$ cat config.mk
export PLATFORM = asap7
export DESIGN_NAME = regfile_sb_flat
export DESIGN_NICKNAME = d
export VERILOG_FILES = /design/src/rtl/rf_pkg.sv /design/src/rtl/regfile_sb_if.sv /design/src/rtl/rf_read_port.sv /design/src/rtl/regfile_sb.sv /design/src/flat_wrapper.sv
export SDC_FILE = /design/constraint.sdc
export NUM_CORES = 1
export LEC_CHECK = 0
export BUFFER_PORTS_ARGS = -buffer_cell BUFx2_ASAP7_75t_R
export CAP_MARGIN = 20
export CORE_AREA = 0.5 0.5 27.1 27.3
export CORNER = TC
export DETAILED_ROUTE_END_ITERATION = 12
export DIE_AREA = 0 0 27.6 27.8
export PLACE_DENSITY = 0.71
export SYNTH_ARGS = -nofsm -noshare
export SYNTH_HDL_FRONTEND = slang
export SYNTH_SLANG_ARGS = --single-unit
$ cat constraint.sdc
# times in ps, capacitances in fF
create_clock -name clk -period 1360 [get_ports clk]
set_input_delay 272 -clock clk [delete_from_list [all_inputs] [get_ports clk]]
set_output_delay 272 -clock clk [all_outputs]
set_load 1 [all_outputs]
$ cat src/rtl/rf_pkg.sv
// rf_pkg: shared constants for the regfile_sb register file.
//   RF_DATA_W / RF_ADDR_W / RF_NUM_RD : default geometry
//   WP_ALU / WP_MEM                   : write-port indices (port 1 wins on address clash)
package rf_pkg;
  localparam int unsigned RF_DATA_W = 16;
  localparam int unsigned RF_ADDR_W = 4;
  localparam int unsigned RF_NUM_RD = 2;

  localparam int unsigned WP_ALU = 0;
  localparam int unsigned WP_MEM = 1;
endpackage

$ cat src/rtl/regfile_sb_if.sv
// regfile_sb_if: bus between issue/writeback logic (master) and the register
// file (slave).
//   rd_addr/rd_data/rd_busy : NUM_RD packed read ports, port k at slice k
//   wr_en/wr_addr/wr_data   : two write ports (0 = ALU, 1 = memory), packed
//   claim_en/claim_addr     : mark a destination register busy
//   claim_err               : registered pulse, claim hit an already-busy register
interface regfile_sb_if #(
  parameter int unsigned DATA_W = rf_pkg::RF_DATA_W,
  parameter int unsigned ADDR_W = rf_pkg::RF_ADDR_W,
  parameter int unsigned NUM_RD = rf_pkg::RF_NUM_RD
);
  logic [NUM_RD*ADDR_W-1:0] rd_addr;
  logic [NUM_RD*DATA_W-1:0] rd_data;
  logic [NUM_RD-1:0]        rd_busy;
  logic [1:0]               wr_en;
  logic [2*ADDR_W-1:0]      wr_addr;
  logic [2*DATA_W-1:0]      wr_data;
  logic                     claim_en;
  logic [ADDR_W-1:0]        claim_addr;
  logic                     claim_err;

  modport master (
    output rd_addr, wr_en, wr_addr, wr_data, claim_en, claim_addr,
    input  rd_data, rd_busy, claim_err
  );

  modport slave (
    input  rd_addr, wr_en, wr_addr, wr_data, claim_en, claim_addr,
    output rd_data, rd_busy, claim_err
  );
endinterface

$ cat src/rtl/rf_read_port.sv
// rf_read_port: one combinational read port of regfile_sb.
//   addr          : register address
//   regs / busy   : stored register contents and busy vector
//   wr_* / claim_*: same-cycle write and claim (only with RF_BYPASS_EN)
//   rd_data/rd_busy: read result
// Optional feature macro: RF_BYPASS_EN (forward same-cycle write data).
module rf_read_port #(
  parameter int unsigned DATA_W    = rf_pkg::RF_DATA_W,
  parameter int unsigned ADDR_W    = rf_pkg::RF_ADDR_W,
  parameter bit          ZERO_REG0 = 1'b0
) (
  input  logic [ADDR_W-1:0]    addr,
  input  logic [DATA_W-1:0]    regs [2**ADDR_W],
  input  logic [2**ADDR_W-1:0] busy,
`ifdef RF_BYPASS_EN
  input  logic [1:0]           wr_en,
  input  logic [2*ADDR_W-1:0]  wr_addr,
  input  logic [2*DATA_W-1:0]  wr_data,
  input  logic                 claim_en,
  input  logic [ADDR_W-1:0]    claim_addr,
`endif
  output logic [DATA_W-1:0]    rd_data,
  output logic                 rd_busy
);
  import rf_pkg::*;

  always_comb begin
    rd_data = regs[addr];
    rd_busy = busy[addr];
`ifdef RF_BYPASS_EN
    // A forwarded value is the newest one; it is only busy again if a new
    // producer claims the same register in this very cycle.
    if (wr_en[WP_MEM] && (wr_addr[WP_MEM*ADDR_W +: ADDR_W] == addr)) begin
      rd_data = wr_data[WP_MEM*DATA_W +: DATA_W];
      rd_busy = claim_en && (claim_addr == addr);
    end else if (wr_en[WP_ALU] && (wr_addr[WP_ALU*ADDR_W +: ADDR_W] == addr)) begin
      rd_data = wr_data[WP_ALU*DATA_W +: DATA_W];
      rd_busy = claim_en && (claim_addr == addr);
    end
`endif
    if (ZERO_REG0 && (addr == '0)) begin
      rd_data = '0;
      rd_busy = 1'b0;
    end
  end
endmodule

$ cat src/rtl/regfile_sb.sv
// regfile_sb: 2**ADDR_W x DATA_W register file with a per-register busy
// scoreboard, NUM_RD read ports and two write ports (ALU, memory).
//   clk : clock, rising edge
//   rst : asynchronous active-high reset (clears data, busy, claim_err)
//   bus : regfile_sb_if slave modport (reads, writes, claims, claim_err)
// Optional feature macro: RF_BYPASS_EN (same-cycle write-to-read forwarding).
module regfile_sb
  import rf_pkg::*;
#(
  parameter int unsigned DATA_W    = RF_DATA_W,
  parameter int unsigned ADDR_W    = RF_ADDR_W,
  parameter int unsigned NUM_RD    = RF_NUM_RD,
  parameter bit          ZERO_REG0 = 1'b0
) (
  input logic        clk,
  input logic        rst,
  regfile_sb_if.slave bus
);
  localparam int unsigned DEPTH = 2**ADDR_W;

  logic [DATA_W-1:0] regs [DEPTH];
  logic [DEPTH-1:0]  busy;
  logic              claim_err_q;

  logic [ADDR_W-1:0] wa [2];
  logic [DATA_W-1:0] wd [2];
  logic [1:0]        wr_act;
  logic              claim_act;

  always_comb begin
    for (int unsigned p = 0; p < 2; p++) begin
      wa[p]     = bus.wr_addr[p*ADDR_W +: ADDR_W];
      wd[p]     = bus.wr_data[p*DATA_W +: DATA_W];
      wr_act[p] = bus.wr_en[p] && !(ZERO_REG0 && (wa[p] == '0));
    end
    claim_act = bus.claim_en && !(ZERO_REG0 && (bus.claim_addr == '0));
  end

  // Update order carries the priorities: memory port after ALU port so its
  // data wins, claim after both writes so a new producer keeps busy set.
  always_ff @(posedge clk or posedge rst) begin
    if (rst) begin
      for (int unsigned i = 0; i < DEPTH; i++) regs[i] <= '0;
      busy        <= '0;
      claim_err_q <= 1'b0;
    end else begin
      for (int unsigned p = 0; p < 2; p++) begin
        if (wr_act[p]) begin
          regs[wa[p]] <= wd[p];
          busy[wa[p]] <= 1'b0;
        end
      end
      if (claim_act) busy[bus.claim_addr] <= 1'b1;
      claim_err_q <= claim_act && busy[bus.claim_addr];
    end
  end

  assign bus.claim_err = claim_err_q;

  for (genvar k = 0; k < NUM_RD; k++) begin : g_rd
    rf_read_port #(
      .DATA_W    (DATA_W),
      .ADDR_W    (ADDR_W),
      .ZERO_REG0 (ZERO_REG0)
    ) u_rd (
      .addr       (bus.rd_addr[k*ADDR_W +: ADDR_W]),
      .regs       (regs),
      .busy       (busy),
`ifdef RF_BYPASS_EN
      .wr_en      (bus.wr_en),
      .wr_addr    (bus.wr_addr),
      .wr_data    (bus.wr_data),
      .claim_en   (bus.claim_en),
      .claim_addr (bus.claim_addr),
`endif
      .rd_data    (bus.rd_data[k*DATA_W +: DATA_W]),
      .rd_busy    (bus.rd_busy[k])
    );
  end
endmodule

$ cat src/flat_wrapper.sv
// flat-port wrapper written by rule: the top's interface ports become plain ports
module regfile_sb_flat import rf_pkg::*;
#(
  parameter int unsigned DATA_W    = RF_DATA_W,
  parameter int unsigned ADDR_W    = RF_ADDR_W,
  parameter int unsigned NUM_RD    = RF_NUM_RD,
  parameter bit          ZERO_REG0 = 1'b0
)
  (clk, rst, bus_rd_addr, bus_wr_en, bus_wr_addr, bus_wr_data, bus_claim_en, bus_claim_addr, bus_rd_data, bus_rd_busy, bus_claim_err);
  regfile_sb_if #(.DATA_W(DATA_W), .ADDR_W(ADDR_W), .NUM_RD(NUM_RD)) bus_i ();
  input logic clk;
  input logic rst;
  input wire logic [$bits(bus_i.rd_addr)-1:0] bus_rd_addr;
  input wire logic [$bits(bus_i.wr_en)-1:0] bus_wr_en;
  input wire logic [$bits(bus_i.wr_addr)-1:0] bus_wr_addr;
  input wire logic [$bits(bus_i.wr_data)-1:0] bus_wr_data;
  input wire logic [$bits(bus_i.claim_en)-1:0] bus_claim_en;
  input wire logic [$bits(bus_i.claim_addr)-1:0] bus_claim_addr;
  output wire logic [$bits(bus_i.rd_data)-1:0] bus_rd_data;
  output wire logic [$bits(bus_i.rd_busy)-1:0] bus_rd_busy;
  output wire logic [$bits(bus_i.claim_err)-1:0] bus_claim_err;
  assign bus_i.rd_addr = bus_rd_addr;
  assign bus_i.wr_en = bus_wr_en;
  assign bus_i.wr_addr = bus_wr_addr;
  assign bus_i.wr_data = bus_wr_data;
  assign bus_i.claim_en = bus_claim_en;
  assign bus_i.claim_addr = bus_claim_addr;
  assign bus_rd_data = bus_i.rd_data;
  assign bus_rd_busy = bus_i.rd_busy;
  assign bus_claim_err = bus_i.claim_err;
  regfile_sb #(.DATA_W(DATA_W), .ADDR_W(ADDR_W), .NUM_RD(NUM_RD), .ZERO_REG0(ZERO_REG0)) u_core (.clk(clk), .rst(rst), .bus(bus_i));
endmodule
==> results of run 1 <==
[cells by family after synthesis]
| logic type | after synthesis |
|---|---|
| and+or+nand+nor | 752 |
| AOI/OAI and AO/OA | 856 |
| buffers and inverters | 552 |
| other | 1 |
| DFF | 273 |
[synthesized netlist by cell type, drive strengths merged]
library cell,number,area share (%)
OA31,36,2.5
OR5,86,3.2
OA211,392,15
OR3,31,0.86
OA21,91,2.9
OAI21,1,0.037
NOR2,74,2.1
AO31,1,0.074
DFFASRHQN,273,33
TIEHI,1,0.014
OA33,73,3.4
AND2,77,2.1
OR2,23,0.64
AO221,64,3.0
INV,267,3.8
AO21,43,1.2
AND5,55,2.4
OR4,42,1.4
AND3,7,0.19
NAND2,314,8.8
AND4,43,1.4
BUF,285,7.1
AO32,9,0.33
AO33,2,0.093
AOI21,144,5.3
[worst max-delay path, cell delays in order]
cell     delay [ps]
BUFx2           102
INVx2           157
OA211x2          96
OA33x2           42
AND2x2           28
BUFx2            22
[routing by layer]
layer  up-vias  GRT usage (%)
M3        3855          33.48
M7           -         0.1316
M5          10          6.271
M1        9013              -
M2       15290          37.11
M4         486          6.272
M6           2              0
[power by group through the flow]
stage / clock network [mW] / logic [mW] / registers (mW)
floorplan: 0 / 0.275 / 0.354
global placement: 0 / 0.309 / 0.369
detailed placement: 0 / 0.314 / 0.369
CTS: 0.181 / 0.315 / 0.365
global route: 0.188 / 0.332 / 0.368
finish: 0.182 / 0.322 / 0.366
[layout make-up]
cell class,count,area share (%)
flip-flops and latches,273,31.53
tie cells,273,3.638
well taps,248,2.203
repair buffers,116,2.950
clock buffers,23,1.804
clock inverters,4,0.1777
multi-input cells,1608,54.06
inverters,267,3.630
[through the flow]
step	util, %	instances	worst slack (ps)	hold slack (ps)	area [um^2]
global placement	45.33	2784	375.7	69.24	321.3
finish	46.31	2812	336.0	71.10	328.2
global route	46.31	2812	338.2	72.13	328.2
detailed placement	45.33	2784	366.6	68.45	321.3
CTS	46.25	2811	366.8	69.48	327.8
floorplan	-	2706	333.5	65.90	327.0
[worst max-delay path by stage]
stage / from / to / slack, ps / depth (start not counted)
after CTS: bus_rd_addr[4] / bus_rd_data[24] / 367 / 6
after global placement: bus_rd_addr[4] / bus_rd_data[24] / 376 / 6
final: bus_rd_addr[4] / bus_rd_data[22] / 336 / 6
after detailed placement: bus_rd_addr[4] / bus_rd_data[24] / 367 / 6
after global routing: bus_rd_addr[4] / bus_rd_data[26] / 338 / 6
after floorplan: rst / u_core.bus.claim_err / 334 / 1
[state kept, by name, indices dropped and copies added (netlist names)]
name,flops
u_core.busy,16
u_core.regs,256
u_core.bus.claim_err,1
[placed cells by master (no fill, tap or decap), drive strengths merged, types with 77 or more instances in the layout]
cell,instances
AND2,77
AOI21,144
BUF,139
DFFASRHQN,273
INV,270
NAND2,314
OA21,91
OA211,392
OR5,86
TIEHI,273
==> run_results.csv, run 1 <==
group,metric,value,unit
clocking,cts_tree,"done",
timing,setup_tns,0,ps
timing,fin_crit_sh,75.29,%
global_routing,grt-ovfl-total,0,
min_path,hold_class,"flip-flop to flip-flop",
synthesis,synth_comb_area_leader,"compound AO/OA/AOI/OAI gates",
clocking,postCtsSetupBuffers,0,
floorplan,start_util,44.46,%
synthesis,synth_adder_area_share,0,%
setup_path,worstPathMaxFanout,69,
timing,setup_viol,0,
min_path,hold_depth,2,
pwr,sw_frac_of_total,35.94,%
run_status,violations,"max-slew violations",
routing,wl_m2,2.995,mm
final_layout,final_nets,2613,
clocking,cts.clk_slew.worst_paths,18,ps
clocking,cts_root_buf,"BUFx8",
timing,rsz0062_at_grt,"no",
global_routing,track_usage,16.91,%
min_path,min_to,"u_core.busy[4]",
setup_path,cp-end-kind,"primary output",
final_layout,regArea,103.5,um^2
global_routing,grt_max_degree,116,
final_layout,n_fill_cell,3560,
pwr,clockPowerShare,20.9,%
routing,vias,28650,
floorplan,die_area,767.3,um^2
floorplan,core_area,708.7,um^2
final_layout,antenna_cells,0,
clocking,hold_buffers,0,
timing,clock.fmax,976.6,MHz
routing,drt.antenna.violating_nets,0,
timing,finalClockSkew,6.966,ps
synthesis,synth_xor_area_share,0,%
global_routing,grt_pass1_vias,23610,
synthesis,synth_compound_area_share,33.35,%
clocking,cts_buffer_depth,3,
clocking,worstSkewPairLatency,90,ps
placement,hpwl,6.988,mm
setup_path,critPathRequiredTime,1088,ps
pwr,p_int,557.7,uW
final_layout,area_delta_synth_final,4.150,%
routing,top_layer,"M7",
setup_path,r2r_setup_slack,1141,ps
routing,wl_m4,2.276,mm
routing,route.detailed.drc,0,
synthesis,synth_area,315.1,um^2
placement,portBuffers,91,
setup_path,start_kind,"input pin",
job,drv_cap,0,
placement,place.gp.congestion,0.6553,
pwr,finalPower,870.9,uW
synthesis,synth_simple_gate_area_share,22.95,%
pwr,p_switching,313.0,uW
synthesis,yosysWarnings,1,
synthesis,ys_seq_elements,273,
clocking,cts_buffers,17,
floorplan,die_h,27.80,um
timing,timing.final.hold_violations,0,
pwr,seq_power_share,42.1,%
routing,drt_iter0_markers,1312,
final_layout,multi_input_area,177.4,um^2
clocking,cts-resized-gates,0,
timing,fin_crit,1024,ps
pwr,comb_power_share,37.0,%
pwr,p_leak,208.6,nW
timing,drv_slew,43,
min_path,holdCritStartpoint,"u_core.busy[4]",
floorplan,ios,92,
synthesis,postSynthAreaPerCell,0.1295,um^2
synthesis,yosysSeqAreaShare,32.84,%
floorplan,die_w,27.60,um
clocking,htreeDepth,1,
setup_path,worstReg2RegEnd,"u_core.bus.claim_err",
global_routing,grt_pass1_wl,15.59,mm
pwr,power_density,2654,nW/um^2
setup_path,r2r_cells,4,
pwr,ir_drop,1.485,mV
timing,max_slew_margin,-12.12,%
routing,drt-total-wl,11.28,mm
routing,dr.pass1.iters,5,
setup_path,critPathKind,"input pin to primary output",
final_layout,drive_gt1_share,33.42,%
run_status,status,"finished with violations",
synthesis,synthDistinctLibCells,36,
setup_path,cp.arrival,752,ps
routing,viasPerCell,10.19,
synthesis,netlist_instances,2434,
floorplan,row_count,99,
setup_path,r2r_start,"u_core.busy[3]",
clocking,cts_num_sinks,273,
routing,routedWlPerCell,4.012,um
timing,worst_slew_pin_slew,358.8,ps
routing,wl_m3,5.260,mm
(Power assumes the default switching activity.)
==> run 2, diff against run 1 <==
--- a/config.mk
+++ b/config.mk
@@ -11,7 +11,7 @@
 export CORNER = TC
 export DETAILED_ROUTE_END_ITERATION = 12
 export DIE_AREA = 0 0 27.6 27.8
-export PLACE_DENSITY = 0.71
+export PLACE_DENSITY = 0.73
 export SYNTH_ARGS = -nofsm -noshare
 export SYNTH_HDL_FRONTEND = slang
 export SYNTH_SLANG_ARGS = --single-unit
==> constraint.sdc (replaced) <==
# times in ps, capacitances in fF
create_clock -name clk -period 823 [get_ports clk]
set_input_delay 164.6 -clock clk [delete_from_list [all_inputs] [get_ports clk]]
set_output_delay 164.6 -clock clk [all_outputs]
set_load 1 [all_outputs]
==> run_results.csv, run 2 (synthesized netlist as in run 1, its figures left out) <==
group,metric,value,unit
final_layout,n_fill_cell,3544,
clocking,cts_tree,"done",
routing,drt_iter0_markers,1071,
clocking,cts-resized-gates,0,
placement,portBuffers,91,
final_layout,area_delta_synth_final,4.437,%
job,drv_cap,0,
routing,wl_m4,2.224,mm
min_path,hold_depth,2,
floorplan,die_area,767.3,um^2
final_layout,final_nets,2619,
min_path,hold_class,"flip-flop to flip-flop",
floorplan,die_w,27.60,um
final_layout,largest_reg_flops,256,
timing,setup_viol,0,
clocking,worstSkewPairLatency,89,ps
pwr,clockPowerShare,21.4,%
clocking,cts_root_buf,"BUFx8",
placement,place.gp.congestion,0.6371,
timing,max_slew_margin,11.23,%
routing,route.detailed.drc,0,
global_routing,grt-ovfl-total,0,
timing,clock.fmax,1504,MHz
setup_path,critPathKind,"input pin to primary output",
clocking,cts_buffers,17,
pwr,power_density,4399,nW/um^2
floorplan,ios,92,
routing,wl_m3,5.236,mm
setup_path,r2r_setup_slack,617,ps
setup_path,worstPathMaxFanout,133,
global_routing,track_usage,16.70,%
clocking,cts_num_sinks,273,
routing,viasPerCell,10.17,
pwr,p_leak,210.2,nW
global_routing,grt_pass1_vias,23970,
clocking,cts.clk_slew.worst_paths,16,ps
routing,vias,28660,
timing,worst_slew_pin_slew,284.1,ps
setup_path,cp.arrival,500,ps
clocking,cts_buffer_depth,3,
setup_path,start_kind,"input pin",
final_layout,layout_commonest_cell,"OA211x2",
pwr,finalPower,1.448,mW
timing,fin_crit_sh,80.81,%
pwr,seq_power_share,41.6,%
min_path,min_to,"u_core.busy[4]",
final_layout,layout.cells.non_filler,2818,
setup_path,r2r_start,"u_core.busy[3]",
routing,wl_m2,2.934,mm
timing,rsz0062_at_grt,"no",
setup_path,r2r_cells,4,
final_layout,antenna_cells,0,
final_layout,drive_gt1_share,33.58,%
timing,finalClockSkew,3.755,ps
floorplan,core_area,708.7,um^2
final_layout,multi_input_area,177.4,um^2
run_status,status,"completed",
clocking,hold_buffers,0,
setup_path,worstReg2RegEnd,"u_core.bus.claim_err",
timing,drv_slew,0,
timing,timing.final.hold_violations,0,
final_layout,top_register,"u_core.regs",
clocking,htreeDepth,1,
placement,hpwl,7.088,mm
floorplan,row_count,99,
pwr,p_switching,515.0,uW
setup_path,cp-end-kind,"primary output",
routing,drt-total-wl,11.12,mm
routing,routedWlPerCell,3.946,um
pwr,p_int,932.7,uW
final_layout,final_cell_mix,"OA211x2 (392), NAND2x1 (312), DFFASRHQNx1 (273), TIEHIx1 (273), INVx1 (258)",
timing,setup_tns,0,ps
placement,dp_cells,2790,
min_path,holdCritStartpoint,"u_core.busy[4]",
pwr,ir_drop,1.670,mV
setup_path,crit_start,"bus_rd_addr[1]",
floorplan,start_util,44.46,%
timing,fin_crit,665.1,ps
routing,top_layer,"M7",
pwr,sw_frac_of_total,35.57,%
routing,drt.antenna.violating_nets,0,
pwr,comb_power_share,36.9,%
setup_path,critPathRequiredTime,658,ps
global_routing,grt_pass1_wl,15.51,mm
global_routing,grt_max_degree,134,
final_layout,regArea,103.5,um^2
clocking,postCtsSetupBuffers,0,
floorplan,die_h,27.80,um
routing,dr.pass1.iters,5,
-- run 2: final cells by class --
class	instances	area share (%)
Timing Repair Buffer	122	3.172
Tap cell	248	2.197
Clock buffer	25	1.954
Inverter	267	3.637
Sequential cell	273	31.45
Clock inverter	2	0.04873
Tie cell	273	3.628
Multi-Input combinational cell	1608	53.92
-- run 2: layer usage --
| metal | global-route usage, % | vias to the layer above |
|---|---|---|
| M2 | 36.34 | 15210 |
| M1 | - | 9025 |
| M4 | 5.941 | 549 |
| M5 | 5.832 | 26 |
| M7 | 0.2193 | - |
| M6 | 0.1473 | 8 |
| M3 | 33.68 | 3843 |
-- run 2: power by group through the flow --
stage	Clock (mW)	Combinational [mW]	Sequential, mW
5_1_grt	0.319	0.551	0.607
6_report	0.310	0.535	0.603
3_5_place_dp	0	0.521	0.608
4_1_cts	0.307	0.524	0.601
3_3_place_gp	0	0.512	0.607
2_1_floorplan	0	0.455	0.582
-- run 2: worst max path at each step --
stage	cells after the start	slack, ps	endpoint
3_3_place_gp	7	197	bus_rd_busy[0]
2_1_floorplan	1	289	u_core.bus.claim_err
3_5_place_dp	7	194	bus_rd_data[1]
4_1_cts	7	194	bus_rd_data[1]
6_report	7	158	bus_rd_data[2]
5_1_grt	7	171	bus_rd_data[2]
-- run 2: through the flow --
stage                     hold slack (ps)  area (um^2)  setup WS [ps]  util [%]
after floorplan                     65.90        327.0          289.3         -
after global placement              69.03        322.1          197.4     45.44
after detailed placement            70.65        322.1          194.1     45.44
after CTS                           70.20        328.7          193.7     46.37
after global routing                73.38        329.1          170.7     46.44
final                               70.03        329.1          157.9     46.44
-- run 2: critical path, cell delays in order --
cell,delay (ps)
BUFx8,55
BUFx6f,65
NAND2x1,16
OA211x2,38
OA33x2,42
AND2x2,22
BUFx2,20
